[src/rtl/seg7_scan_driver.sv]
// ============================================================================
// seg7_scan_driver : N-digit multiplexed 7-segment driver with a sequential
//                    double-dabble converter, leading-zero blanking and overflow dash.
// Revision: 1.0
// ============================================================================
`default_nettype none

module seg7_scan_driver #(
   parameter int N_DIGITS        = 2,
   parameter int BIN_W           = 8,
   parameter int SCAN_DIV        = 27000,
   parameter int ACTIVE_HIGH_SEG = 1,
   parameter int ACTIVE_HIGH_DIG = 1,
   parameter int LZ_BLANK        = 1
) (
   input  logic                clk,
   input  logic                rst_n,
   input  logic                load,
   input  logic [BIN_W-1:0]    value,
   output logic                busy,
   output logic                ovf,
   output logic [6:0]          seg,
   output logic [N_DIGITS-1:0] dig
);

   localparam int BCD_W  = 4 * N_DIGITS;
   localparam int STEP_W = (BIN_W > 1) ? $clog2(BIN_W) : 1;
   localparam int SCAN_W = (SCAN_DIV > 1) ? $clog2(SCAN_DIV) : 1;
   localparam int DIG_W  = (N_DIGITS > 1) ? $clog2(N_DIGITS) : 1;

   localparam logic [6:0] SEG_ZERO  = 7'b1111110;
   localparam logic [6:0] SEG_BLANK = 7'b0000000;
   localparam logic [6:0] SEG_DASH  = 7'b0000001;

   localparam logic [N_DIGITS-1:0] DIG0_RAW = N_DIGITS'(1);

   typedef enum logic [0:0] {
      ST_IDLE = 1'b0,
      ST_CONV = 1'b1
   } state_t;

   state_t              state_q,    state_d;
   logic [STEP_W-1:0]   step_q,     step_d;
   logic [BCD_W-1:0]    bcd_q,      bcd_d;
   logic [BIN_W-1:0]    shift_q,    shift_d;
   logic                sticky_q,   sticky_d;
   logic [BCD_W-1:0]    buf_q,      buf_d;
   logic                ovf_q,      ovf_d;
   logic [SCAN_W-1:0]   scan_cnt_q, scan_cnt_d;
   logic [DIG_W-1:0]    dig_idx_q,  dig_idx_d;
   logic [6:0]          seg_q,      seg_d;
   logic [N_DIGITS-1:0] dig_q,      dig_d;

   logic [BCD_W-1:0]    bcd_adj;
   logic [BCD_W-1:0]    bcd_shift;
   logic [BIN_W-1:0]    shift_next;
   logic                carry_out;
   logic                step_last;
   logic                scan_wrap;
   logic [N_DIGITS-1:0] dig_raw;

   function automatic logic [6:0] encode_bcd(input logic [3:0] nib);
      logic [6:0] p;
      case (nib)
         4'd0:    p = 7'b1111110;
         4'd1:    p = 7'b0110000;
         4'd2:    p = 7'b1101101;
         4'd3:    p = 7'b1111001;
         4'd4:    p = 7'b0110011;
         4'd5:    p = 7'b1011011;
         4'd6:    p = 7'b1011111;
         4'd7:    p = 7'b1110000;
         4'd8:    p = 7'b1111111;
         4'd9:    p = 7'b1111011;
         default: p = SEG_BLANK;
      endcase
      return p;
   endfunction

   // A digit is a leading zero when it and every more significant digit are zero.
   function automatic logic [6:0] digit_pattern(input logic [DIG_W-1:0] idx,
                                                input logic [BCD_W-1:0] bcd,
                                                input logic             ovf_flag);
      logic       upper_zero;
      logic [3:0] nib;
      logic [6:0] p;
      upper_zero = 1'b1;
      nib        = 4'd0;
      for (int i = 0; i < N_DIGITS; i++) begin
         if (i >= int'(idx)) upper_zero = upper_zero & (bcd[4*i +: 4] == 4'd0);
         if (i == int'(idx)) nib = bcd[4*i +: 4];
      end
      if (ovf_flag)
         p = SEG_DASH;
      else if ((LZ_BLANK != 0) && (idx != '0) && upper_zero)
         p = SEG_BLANK;
      else
         p = encode_bcd(nib);
      return (ACTIVE_HIGH_SEG != 0) ? p : ~p;
   endfunction

   // One double-dabble step: add 3 to nibbles >= 5, then shift left through the BCD.
   always_comb begin
      bcd_adj = bcd_q;
      for (int i = 0; i < N_DIGITS; i++) begin
         if (bcd_q[4*i +: 4] >= 4'd5) bcd_adj[4*i +: 4] = bcd_q[4*i +: 4] + 4'd3;
      end
      {carry_out, bcd_shift, shift_next} = {bcd_adj, shift_q, 1'b0};
   end

   assign step_last = (step_q == STEP_W'(BIN_W - 1));

   always_comb begin
      state_d  = state_q;
      step_d   = step_q;
      bcd_d    = bcd_q;
      shift_d  = shift_q;
      sticky_d = sticky_q;
      buf_d    = buf_q;
      ovf_d    = ovf_q;
      case (state_q)
         ST_IDLE: begin
            if (load) begin
               state_d  = ST_CONV;
               step_d   = '0;
               bcd_d    = '0;
               shift_d  = value;
               sticky_d = 1'b0;
            end
         end
         ST_CONV: begin
            bcd_d    = bcd_shift;
            shift_d  = shift_next;
            sticky_d = sticky_q | carry_out;
            step_d   = step_q + STEP_W'(1);
            if (step_last) begin
               state_d = ST_IDLE;
               buf_d   = bcd_shift;
               ovf_d   = sticky_q | carry_out;
            end
         end
         default: state_d = ST_IDLE;
      endcase
   end

   // Segment pattern is latched only at slot boundaries so a digit never changes mid-slot.
   assign scan_wrap = (scan_cnt_q == SCAN_W'(SCAN_DIV - 1));

   always_comb begin
      scan_cnt_d = scan_cnt_q + SCAN_W'(1);
      dig_idx_d  = dig_idx_q;
      seg_d      = seg_q;
      dig_d      = dig_q;
      dig_raw    = '0;
      if (scan_wrap) begin
         scan_cnt_d = '0;
         if (dig_idx_q == DIG_W'(N_DIGITS - 1))
            dig_idx_d = '0;
         else
            dig_idx_d = dig_idx_q + DIG_W'(1);
         for (int i = 0; i < N_DIGITS; i++) dig_raw[i] = (int'(dig_idx_d) == i);
         dig_d = (ACTIVE_HIGH_DIG != 0) ? dig_raw : ~dig_raw;
         seg_d = digit_pattern(dig_idx_d, buf_q, ovf_q);
      end
   end

   always_ff @(posedge clk) begin
      if (!rst_n) begin
         state_q    <= ST_IDLE;
         step_q     <= '0;
         bcd_q      <= '0;
         shift_q    <= '0;
         sticky_q   <= 1'b0;
         buf_q      <= '0;
         ovf_q      <= 1'b0;
         scan_cnt_q <= '0;
         dig_idx_q  <= '0;
         seg_q      <= (ACTIVE_HIGH_SEG != 0) ? SEG_ZERO : ~SEG_ZERO;
         dig_q      <= (ACTIVE_HIGH_DIG != 0) ? DIG0_RAW : ~DIG0_RAW;
      end else begin
         state_q    <= state_d;
         step_q     <= step_d;
         bcd_q      <= bcd_d;
         shift_q    <= shift_d;
         sticky_q   <= sticky_d;
         buf_q      <= buf_d;
         ovf_q      <= ovf_d;
         scan_cnt_q <= scan_cnt_d;
         dig_idx_q  <= dig_idx_d;
         seg_q      <= seg_d;
         dig_q      <= dig_d;
      end
   end

   assign busy = (state_q == ST_CONV);
   assign ovf  = ovf_q;
   assign seg  = seg_q;
   assign dig  = dig_q;

endmodule

`default_nettype wire

[config.mk]
export PLATFORM = ihp-sg13g2
export DESIGN_NAME = seg7_scan_driver
export DESIGN_NICKNAME = d
export VERILOG_FILES = /design/src/rtl/seg7_scan_driver.sv
export SDC_FILE = /design/constraint.sdc
export NUM_CORES = 1
export LEC_CHECK = 0
export BUFFER_PORTS_ARGS = -buffer_cell sg13g2_buf_1
export CAP_MARGIN = 20
export CORE_UTILIZATION = 57
export CTS_BUF_LIST = sg13g2_buf_8
export DETAILED_ROUTE_END_ITERATION = 7
export PLACE_DENSITY_LB_ADDON = 0.3
export SLEW_MARGIN = 30
export SYNTH_ARGS = -nofsm -noshare
export SYNTH_HDL_FRONTEND = slang
export SYNTH_SLANG_ARGS = --single-unit
[constraint.sdc]
create_clock -name clk -period 3.24 [get_ports clk]
set_clock_uncertainty 0.1 [all_clocks]
set_input_delay 0.162 -clock clk [delete_from_list [all_inputs] [get_ports clk]]
set_output_delay 0.162 -clock clk [all_outputs]
set_load 0.01 [all_outputs]
==> results of run 1 <==
==> cell families (layout without fill, tap and decap cells) <==
family,Yosys count,count (layout),synth area share (%)
and+or+nand+nor,134,134,22.51
AOI/OAI and AO/OA,68,68,12.11
DFF,54,54,51.19
buffers and inverters,31,63,4.846
xor gates and xnor gates,19,19,5.337
muxes,11,11,3.862
other,1,54,0.1405
==> flip-flops by register name, indices dropped and copies added, names as in the netlist <==
| signal | cells |
|---|---|
| ovf | 1 |
| step_q | 3 |
| busy | 1 |
| buf_q | 8 |
| dig_idx_q | 1 |
| sticky_q | 1 |
| dig | 1 |
| shift_q | 8 |
| bcd_q | 8 |
| scan_cnt_q | 15 |
| seg | 7 |
==> cell usage after synthesis, drive strengths merged <==
master	count
mux2	11
nand3b	3
dfrbpq	54
nand2b	2
buf	17
nand4	7
or3	1
nor3	16
a21o	2
tiehi	1
a21oi	42
and2	5
a22oi	1
nor4	1
and3	1
nand2	35
xnor2	13
nor2b	4
nor2	48
o21ai	23
inv	14
and4	1
xor2	6
or4	1
nand3	7
or2	2
==> cell type report <==
cell class | count | area share, %
flip-flops and latches | 54 | 45.01
clock inverters | 2 | 0.1852
inverters | 14 | 1.297
multi-input cells | 232 | 38.53
repair buffers | 38 | 4.693
tie cells | 54 | 6.669
clock buffers | 9 | 3.612
==> worst max path at each step <==
stage	start	to
6_report	scan_cnt_q[5]	scan_cnt_q[11]
3_3_place_gp	scan_cnt_q[11]	scan_cnt_q[7]
3_5_place_dp	scan_cnt_q[5]	scan_cnt_q[11]
4_1_cts	scan_cnt_q[5]	scan_cnt_q[11]
2_1_floorplan	scan_cnt_q[11]	scan_cnt_q[13]
5_1_grt	scan_cnt_q[11]	scan_cnt_q[11]
==> layer usage <==
| layer | vias to the layer above | track usage (%) |
|---|---|---|
| Metal5 | - | 0 |
| Metal4 | 0 | 0 |
| Metal3 | 33 | 9.505 |
| Metal2 | 963 | 16.36 |
| Metal1 | 1231 | - |
==> critical path, stage by stage (launching register included) <==
cell,delay (ns)
dfrbpq_1,0.21
and2_1,0.12
nand4_1,0.18
or3_1,0.20
nand2_2,0.08
buf_1,0.24
nor2_2,0.08
==> cells in the final DEF (no fill, tap or decap), types with 2 or more instances in the layout <==
cell / count
a21o_1: 2
and2_1: 5
buf_8: 9
mux2_1: 11
inv_1: 16
nand4_1: 7
nor3_1: 15
dfrbpq_1: 54
nand3_1: 7
nand3b_1: 3
nand2b_1: 2
xor2_1: 6
xnor2_1: 13
a21oi_1: 42
nand2_2: 2
tiehi: 54
nor2b_1: 3
buf_1: 38
nor2_1: 38
nor2_2: 10
nand2_1: 33
or2_1: 2
o21ai_1: 23
==> stage by stage <==
stage / cells / utilization (%) / setup slack [ns]
floorplan: 371 / - / 2.143
global placement: 392 / 65.91 / 1.970
detailed placement: 392 / 65.91 / 1.916
CTS: 403 / 68.51 / 1.904
global route: 403 / 68.51 / 1.811
finish: 403 / 68.51 / 1.907
==> power by group <==
| part | switching [mW] | internal [mW] | total [mW] |
|---|---|---|---|
| sequential | 0.00582 | 0.903 | 0.909 |
| combinational | 0.0294 | 0.0147 | 0.0442 |
| clock | 0.147 | 0.206 | 0.353 |
| total | 0.182 | 1.12 | 1.31 |
==> results.md, run 1 <==
- The layout has 419 filler cells.
- The number of remaining DRC errors is 0.
- The nature of the critical path endpoint is a flop.
- The clock sink count is 54.
- The register-to-register path setup slack is 1.91 ns.
- In this run the tightest slew margin relative to its limit is 86.38%.
- The hold slack is 0.07259 ns.
- The instance count along the most critical hold path is 3.
- The post-CTS repair timing setup buffer count is 0.
- The number of tap cells added at floorplan is 0.
- Setup repair after global routing left no endpoint under its margin.
- The row count is 24.
- Ranked by total cell area, the synthesized netlist is headed by dfrbpq_1 51%, a21oi_1 7.4%, nor2_1 5.3%.
- The routed length on Metal3 is 3133 um.
- After detailed routing, the average wire length per cell comes to 17.92 um.
- The source of the worst register-to-register timing path is scan_cnt_q[5].
- The worst hold path terminates at shift_q[0].
- The endpoint identified for the worst register-to-register timing path is scan_cnt_q[11].
- The number of endpoints with negative hold slack in the final report came to 0.
- The TritonCTS clock tree is built.
- After global routing the overflow that remains totals 0.
- The pin count of the biggest net entering global routing is 9.
- The congestion estimate from routability-driven global placement came to 0.4651.
- The antenna diode count is 0.
- The largest fanout on the critical path is 8.
- Setup violations remaining at the end of the flow were counted as 0.
- After layout, the minimum clock period comes to 1.333 ns.
- The later pin in the worst-skew pair is clocked with a latency of 0.17 ns.
- The arrival time reported for the critical path endpoint is 1.28 ns.
- The area taken by flip-flops and latches is 2645 um^2.
- The worst hold path belongs to the class in2reg.
- The placed wire-length estimate is 5516 um.
- The number of instances in the synthesized netlist is 318.
- The post-detailed-routing wire length is 7223 um.
- The maximum clock frequency is 0.7504 GHz.
- The clock root buffer master is buf_8.
- The height of the die is 130.2 um.
- In this run, CTS created clock tree buffers numbering 9.
- The share of the clock period used by the worst path after layout is 41.13%.
- The total of warnings raised by yosys is 1.
- The flow ran to the end, and the final reports show no timing, DRC or antenna violations.
- The synthesized netlist contains 33 unique library cells.
- Once detail routing completed, the nets flagged for antenna violations numbered 0.
- The overall die width is 130.2 um.
- The kind of critical path is reg2reg.
- The detailed-route vias per instance is 5.526.
- The H-tree depth reported by CTS is 3.
- In the final layout, the multi-input gates occupy 2264 um^2.
- The post-route netlist has 5.707% of its cells at a drive strength greater than 1.
- The initial antenna violation count is 0.
- The maximum ir drop on the vdd rail is 1.350 mV.
- The hold path startpoint is value[0].
- The total area inside the core boundary comes to 8578 um^2.
- The placed instances occupy a cell area of 5654 um^2.
- The maximum clock path buffer count is 2.
- The final max-slew violation count is 0.
- After the first detailed-routing iteration, the DRC count stood at 151.
- The area enclosed by the die boundary is 16960 um^2.
- The detailed-route via count is 2227.
- The number of buffers inserted for hold repair after clock tree synthesis is 0.
- The count of cells resized by post-cts repair is 0.
- The share of synthesized area occupied by flip-flops and latches is 51.19%.
- The global-route wire length before repair is 12340 um.
- For the worst flop-to-flop path, the logic depth is 6.
- After layout, the design draws a total of 1.306 mW.
- The biggest area contributor in the post-synthesis netlist is dfrbpq_1.
- 22 I/O pins were placed.
- The max-fanout violation count is 0.
- At the pin with the least slew margin, the transition time is 0.3414 ns.
- Clock-pin slew was measured on the worst setup and hold paths at 0.03 ns.
- The via count of the first global-routing pass came to 2228.
- The critical path launch point type is a flop.
- For the final routed database, the setup TNS stands at 0 ns.
- The fraction of post-synthesis cell area in the top cell type by area is 51.19%.
- The wire length on Metal2 is 3927 um.
- The post-synthesis to final-layout area growth is 13.73%.
- At the end of the flow, the number of nets in the layout was 414.
- The count of maximum capacitance violations is 0.
- Dividing the synthesized area by the synthesized cell count gives 16.25 um^2.
- The count of buffers added on input and output ports is 21.
- The global-route total usage across every layer is 6.250%.
- The power density over cell area is 222.2 nW/um^2.
- The summed area of non-filler cells in the final layout is 5877 um^2.
- The first-pass detailed-route iteration total is 4.
- The top layer reached by signal wires is Metal4.
- The flip-flop and latch count after synthesis is 54.
- Data on the critical path is required at its endpoint by 3.19 ns.
- The initial utilization of the core area, before any placement, comes to 60.24%.
- The total length of routed Metal4 wires is 162 um.
- The leakage power is 192.8 nW.
- The summed instance area of the synthesized netlist is 5167 um^2.
No activity file was read; power rests on OpenSTA's default activity.
==> inputs of run 2 (changes only) <==
CORE_UTILIZATION = 55   (was 57)
clock period = 1.2 ns   (was 3.24 ns; I/O delays follow)
==> run 2 against run 1 <==
Effect of this change:
- flip-flop and latch count unchanged
- worst setup slack got worse by 1.9 ns
- combinational power increased to 3.2 times the previous value
- sequential power increased to 2.7 times the previous value
- critical path depth unchanged
- count of clock-buffer cells in the layout unchanged
==> results.md, run 2 (synthesized netlist as in run 1, its figures left out) <==
- The run finished with clean final reports.
- The H-tree depth reported by CTS is 3 (unchanged).
- The first-pass detailed-route iteration total is 4 (unchanged).
- The number of tap cells added at floorplan is 0 (unchanged).
- The combinational fraction of design power is 3.9% (+0.5 points).
- The count of maximum capacitance violations came to 0 (unchanged).
- The TritonCTS buffer count is 9 (unchanged).
- The share of total power consumed by net switching came to 14.82% (+0.87 points).
- The area enclosed by the die boundary came to 17410 um^2 (+2.7%).
- The arrival time reported for the critical path endpoint is 1.11 ns (-0.17 ns).
- The flip-flop count of the largest register after layout is 15 (unchanged).
- Among all stages on the critical path, the largest delay is contributed by or3_1.
- The worst relative slew slack is 89.82% (+3.4 points).
- In this run the worst hold path is classified as in2reg.
- The post-detailed-route wirelength per cell is 19.28 um (+7.6%).
- The height of the die is 131.9 um (+1.3%).
- The detailed-route vias per instance is 5.455 (-1.3%).
- The source of the worst register-to-register timing path is scan_cnt_q[5].
- The via count of the first global-routing pass was 2265 (+1.7%).
- The number of routed nets with antenna violations is 0 (unchanged).
- The top cell types in the final layout, fill and taps aside, are 54 x tiehi, 51 x dfrbpq_1, 45 x buf_1, 37 x a21oi_1, 37 x nor2_1.
- The clock latency on the worst-skew pair was 0.18 ns (about the same).
- The instance count along the most critical hold path is 2 (-1).
- The final critical-path required period is 1.152 ns (-0.1808 ns).
- The power share of the clock group is 27.6% (+0.6 points).
- The number of remaining DRC errors is 0 (unchanged).
- The initial antenna violation count was 0 (unchanged).
- TritonCTS built the clock tree.
- The detailed-route via count came to 2291 (+2.9%).
- The register with the most flip-flops in the final layout is scan_cnt_q.
- The critical path in this run is classified as reg2reg.
- The global-route wire length before repair came to 13180 um (+6.8%).
- The number of I/O port buffers is 21 (unchanged).
- The final RePlAce weighted congestion is 0.4531 (-2.6%).
- The clock root buffer master is buf_8.
- The max-fanout violation count came to 0 (unchanged).
- STA classifies the critical path endpoint as a flop.
- The total length of routed Metal4 wires came to 193 um (+19%).
- The clock sink count is 54 (unchanged).
- The critical path launch point is scan_cnt_q[5].
- The leakage power is 217.5 nW (+13%).
- The sequential fraction of design power is 68.5% (-1.1 points).
- The sum of overflow across all layers after global routing is 0 (unchanged).
- The first-iteration detailed-routing DRC count is 208 (+38%).
- The wire length on Metal2 is 4689 um (+19%).
- The clock-pin slew of the registers on the worst-case setup and hold paths came to 0.03 ns (about the same).
- The maximum ir drop on the vdd rail is 5.860 mV (+330%).
- The post-detailed-routing wire length came to 8099 um (+12%).
- The placed wire-length estimate is 5910 um (+7.1%).
- The largest fanout on the critical path came to 8 (unchanged).
- The share of the core filled with cells in the final layout is 67.40% (-1.1 points).
- The number of fill cells in the layout is 434 (+3.6%).
- The number of endpoints with negative hold slack in the final report is 0 (unchanged).
- The total placed instance area is 5782 um^2 (+2.3%).
- The worst register-to-register path ends at seg[1].
- Setup repair after global routing could not meet its margin everywhere.
- The delay contributed by the slowest stage of the critical path is 0.23 ns (about the same).
- In this run the worst setup path terminates at seg[1].
- The initial core utilization was 56.68% (-3.6 points).
- The post-synthesis to final-layout area growth is 18.93%.
- The critical path required time is 1.16 ns (-2.03 ns).
- The routed length on Metal3 is 3217 um (+2.7%).
- The transition at the pin with the smallest max-transition slack is 0.2551 ns (-0.08631 ns).
- The power density over cell area came to 582.0 nW/um^2 (+160%).
- The number of setup violations in the final report is 0 (unchanged).
- The internal portion of total power is 3.046 mW (+170%).
- The most common library cell in the layout ignoring fill and taps is tiehi.
- The worst reg2reg path depth is 6 (unchanged).
- The global-route total usage across every layer was 6.705% (+0.46 points).
- The startpoint identified for the worst hold timing path is rst_n.
- The share of the clock period used by the worst path after layout is 95.99% (+55 points).
- The overall die width was 131.9 um (+1.3%).
- The pin count of the biggest net entering global routing is 9 (unchanged).
- The row count is 25 (+4.2%).
- The signal on the critical path passes through and2_1 -> nand4_1 -> or3_1 -> buf_8 -> a21oi_1 -> o21ai_1.
- The maximum clock frequency is 0.8682 GHz (+16%).
- The register-to-register path setup slack is 0.05 ns (-1.86 ns).
- The net switching power came to 530.1 uW (+190%).
- The final max-slew violation count came to 0 (unchanged).
- The count of nets after finishing is 431 (+4.1%).
- The antenna diode count is 0 (unchanged).
- The number of top-level pins is 22 (unchanged).
- The maximum clock path buffer count is 2 (unchanged).
- The critical path launch point type is a flop.
- The placeable core area was 9117 um^2 (+6.3%).
- The summed area of non-filler cells in the final layout came to 6145 um^2 (+4.6%).
- The share of final-layout standard cells stronger than drive strength 1 is 10.24% (+4.5 points).
[run 2: cell count changes in the layout (fill, tap and decap cells not counted), sizes merged]
cell,previous run,this run
dlygate4sd3,0,1
buf,47,63
[run 2: area by class of cell]
class	instances	area [um^2]	share of cell area (%)
inverter	14	76.20	1.240
multi-input combinational	232	2313	37.64
tie	54	391.9	6.377
sequential	54	2651	43.14
clock buffer	9	212.3	3.454
timing repair buffer	55	489.9	7.972
clock inverter	2	10.89	0.1771
[run 2: metrics by stage]
| stage | hold slack [ns] | instances | setup TNS [ns] | power, mW | setup WS (ns) |
|---|---|---|---|---|---|
| 2_1_floorplan | 0.07940 | 371 | 0 | 2.563 | 0.1034 |
| 3_3_place_gp | 0.1441 | 403 | 0 | 2.601 | 0.06868 |
| 3_5_place_dp | 0.1521 | 403 | 0 | 2.605 | 0.04381 |
| 4_1_cts | 0.03314 | 415 | 0 | 3.589 | 0.02223 |
| 5_1_grt | 0.03685 | 420 | -0.1855 | 3.690 | -0.02687 |
| 6_report | 0.03344 | 420 | 0 | 3.577 | 0.04816 |
[run 2: power by group through the flow]
stage               Combinational [mW]  Sequential (mW)  Clock (mW)
floorplan                       0.0911             2.47           0
finish                           0.141             2.45       0.986
global placement                 0.130             2.47           0
detailed placement               0.132             2.47           0
global route                     0.159             2.45        1.08
CTS                              0.135             2.45        1.00
[run 2: worst max-delay path: cells and delay by family, from the launching register on]
family | cells | cell delay, ns
AOI/OAI and AO/OA | 2 | 0.14
DFF | 1 | 0.19
buffers and inverters | 1 | 0.11
and+or+nand+nor | 3 | 0.49
[run 2: worst min-delay path by stage]
stage / slack [ns] / endpoint
floorplan: 0.08 / shift_q[0]
global placement: 0.14 / shift_q[0]
detailed placement: 0.15 / shift_q[0]
CTS: 0.03 / dig[0]
global route: 0.04 / dig[0]
finish: 0.03 / dig[0]
[run 2: repair_timing]
action                     CTS  global route
setup endpoints to repair    0            19
resized for setup            0            14
hold endpoints to repair     1             0
hold buffers                 1             0
setup buffers                0             5
[run 2: metal layers]
metal	GRT usage (%)	vias up	part of all wire, %
Metal5	0	-	0
Metal4	0	0	2.4
Metal3	9.675	40	40
Metal2	18.24	984	58
Metal1	-	1267	-
==> inputs of run 3 (changes only) <==
CORE_UTILIZATION = 57   (was 55)
SKIP_CTS_REPAIR_TIMING = 1   (was default)
SLEW_MARGIN = default   (was 30)
clock period = 1.1 ns   (was 1.2 ns; I/O delays follow)
==> run 3 against run 2 <==
Effect of this change:
- the flow now finishes with violations (negative setup slack)
- via count is 4.9% higher
- core utilization is 6.3 points higher
- first-iteration DRC count is 42% lower
- clock power is 9% higher
- cell area is 2.8% higher
- register-to-register slack worse by 0.11 ns
- flip-flop and latch count stayed put
==> results.md, run 3 (synthesized netlist as in run 1, its figures left out) <==
- The sum of overflow across all layers after global routing was 0 (unchanged).
- The initial antenna violation count is 0 (unchanged).
- The number of fill cells in the layout is 394 (-9.2%).
- The detailed-route vias per instance came to 5.414 (-0.74%).
- The number of setup violations in the final report came to 9 (+9).
- The kind of cell adding the most delay to the critical path is simple AND/OR/NAND/NOR gates.
- The maximum ir drop on the vdd rail is 4.799 mV (-18%).
- The largest fanout on the critical path was 6 (-2).
- The maximum clock frequency came to 0.8587 GHz (-1.1%).
- The overall die width came to 130.2 um (-1.3%).
- The max-fanout violation count is 0 (unchanged).
- The maximum clock path buffer count came to 2 (unchanged).
- The final total negative setup slack is -0.3272 ns (-0.3272 ns).
- The run finished, with violations left.
- From synthesis to final layout, the design area changed by 22.30%.
- The H-tree depth reported by CTS is 3 (unchanged).
- The first-iteration detailed-routing DRC count is 120 (-42%).
- The worst setup path is captured at a flop.
- The number of top-level pins is 22 (unchanged).
- The count of maximum capacitance violations is 0 (unchanged).
- The leakage power was 171.9 nW (-21%).
- The arrival time reported for the critical path endpoint is 1.11 ns (about the same).
- The final critical-path required period is 1.165 ns (+0.01273 ns).
- The register with the highest flop count is scan_cnt_q.
- The worst hold path terminates at dig_idx_q.
- The placed wire-length estimate is 6081 um (+2.9%).
- The number of tap cells added at floorplan is 0 (unchanged).
- The number of routed nets with antenna violations was 0 (unchanged).
- The cell sitting at the root of the clock tree is a buf_8.
- Setup repair after global routing could not meet its margin everywhere.
- The critical path launch point type is a flop.
- The clock latency on the worst-skew pair is 0.18 ns (about the same).
- The buffers plus inverters on the worst setup path is 2 (+1).
- The global-route total usage across every layer was 6.480% (-0.23 points).
- The count of nets after finishing came to 455 (+5.6%).
- The number of instances in the placed design came to 419 (+4.0%).
- Leaving out fill and tap cells, the most frequent cells in the layout are 64 x buf_1, 54 x tiehi, 44 x dfrbpq_1, 42 x a21oi_1, 34 x nor2_1.
- The share of the core filled with cells in the final layout is 73.67% (+6.3 points).
- The global-route wire length before repair was 12800 um (-2.8%).
- The critical path in this run is classified as reg2reg.
- The detailed-route via count was 2404 (+4.9%).
- The hold path startpoint is rst_n.
- The source of the worst register-to-register timing path is scan_cnt_q[5].
- The post-detailed-route wirelength per cell came to 18.75 um (-2.8%).
- The checks that failed: negative setup slack.
- The antenna diode count is 0 (unchanged).
- The master of the slowest instance on the critical path is dfrbpq_2.
- The TritonCTS clock tree is built.
- The instance count along the most critical hold path is 3 (+1).
- The clock-pin slew of the registers on the worst-case setup and hold paths is 0.03 ns (about the same).
- The pin count of the biggest net entering global routing was 9 (unchanged).
- The placeable core area came to 8578 um^2 (-5.9%).
- The first-pass detailed-route iteration total was 4 (unchanged).
- The register-to-register path setup slack was -0.06 ns (-0.11 ns).
- Walking the worst path, the cells encountered are and2_1 -> nand4_1 -> buf_1 -> nor3_2 -> buf_8 -> nand2_2 -> o21ai_1.
- The clock sink count came to 54 (unchanged).
- The TritonCTS buffer count is 9 (unchanged).
- The final RePlAce weighted congestion is 0.4712 (+4.0%).
- The post-detailed-routing wire length came to 8326 um (+2.8%).
- In this run the critical register-to-register path is captured at seg[5].
- The smallest setup slack after layout is -0.06457 ns (-0.1127 ns).
- The worst relative slew slack is 90.22% (+0.39 points).
- The row count is 24 (-4.0%).
- The final max-slew violation count is 0 (unchanged).
- The hold slack is 0.03930 ns (+0.005859 ns).
- The final non-filler cell total is 444 (+5.7%).
- The share of the clock period used by the worst path after layout is 105.9% (+9.9 points).
- The most common library cell in the layout ignoring fill and taps is buf_1.
- The number of I/O port buffers was 21 (unchanged).
- The worst reg2reg path depth is 7 (+1).
- The number of endpoints with negative hold slack in the final report was 0 (unchanged).
- The area enclosed by the die boundary came to 16960 um^2 (-2.6%).
- The share of final-layout standard cells stronger than drive strength 1 is 12.61% (+2.4 points).
- The via count of the first global-routing pass is 2307 (+1.9%).
- The critical path required time is 1.04 ns (-0.12 ns).
- The tightest min-delay check is of the in2reg type.
- The number of remaining DRC errors came to 0 (unchanged).
- The delay contributed by the slowest stage of the critical path was 0.19 ns (-0.04 ns).
- The power density over cell area is 617.8 nW/um^2 (+6.1%).
- The height of the die is 130.2 um (-1.3%).
- The initial core utilization is 60.24% (+3.6 points).
- The flip-flop count of the largest register after layout is 15 (unchanged).
- The transition at the pin with the smallest max-transition slack is 0.2453 ns (-0.009885 ns).
## run 3: cell count changes in the layout (fill, tap and decap cells not counted), moves of 5 or more
| cell | change |
|---|---|
| buf_1 | +19 |
| buf_2 | +8 |
| a21oi_2 | -5 |
| a21oi_1 | +5 |
| dfrbpq_2 | +7 |
| dfrbpq_1 | -7 |
## run 3: metrics by stage
| stage | cell area [um^2] | setup slack (ns) | power, mW |
|---|---|---|---|
| 2_1_floorplan | 5552 | 0.003435 | 2.795 |
| 3_3_place_gp | 5897 | -0.01399 | 2.839 |
| 3_5_place_dp | 5897 | -0.06881 | 2.845 |
| 4_1_cts | 6120 | -0.07523 | 3.916 |
| 5_1_grt | 6320 | -0.1162 | 4.012 |
| 6_report | 6320 | -0.06457 | 3.904 |
## run 3: power breakdown
part	internal, mW	switching [mW]	total (mW)
Clock	0.607	0.460	1.07
Sequential	2.66	0.0165	2.68
Combinational	0.0604	0.0968	0.157
## run 3: cell type report
type                    instances  area, um^2  share of cell area, %
repair buffers                 79       656.8                  10.39
clock inverters                 2       10.89                 0.1723
inverters                      14       76.20                  1.206
tie cells                      54       391.9                  6.202
clock buffers                   9       212.3                  3.359
multi-input cells             232        2308                  36.52
flip-flops and latches         54        2664                  42.15
## run 3: worst max path at each step
stage | startpoint | end | slack, ns | cells after the start
floorplan | scan_cnt_q[11] | scan_cnt_q[13] | 0.003 | 7
detailed placement | scan_cnt_q[6] | seg[2] | -0.07 | 6
global route | scan_cnt_q[5] | dig_idx_q | -0.12 | 7
CTS | scan_cnt_q[6] | seg[2] | -0.08 | 6
global placement | scan_cnt_q[6] | seg[1] | -0.01 | 6
finish | scan_cnt_q[5] | seg[5] | -0.06 | 7
## run 3: routing by layer
layer	track usage [%]	routed length [um]	vias up
Metal4	0	305	3
Metal2	17.76	4729	1025
Metal1	-	-	1316
Metal3	9.259	3280	60
Metal5	0	10	-
## run 3: worst register-to-register path, stage by stage (launching register included)
cell	delay, ns
dfrbpq_2	0.19
and2_1	0.10
nand4_1	0.13
buf_1	0.13
nor3_2	0.13
buf_8	0.11
nand2_2	0.06
o21ai_1	0.09
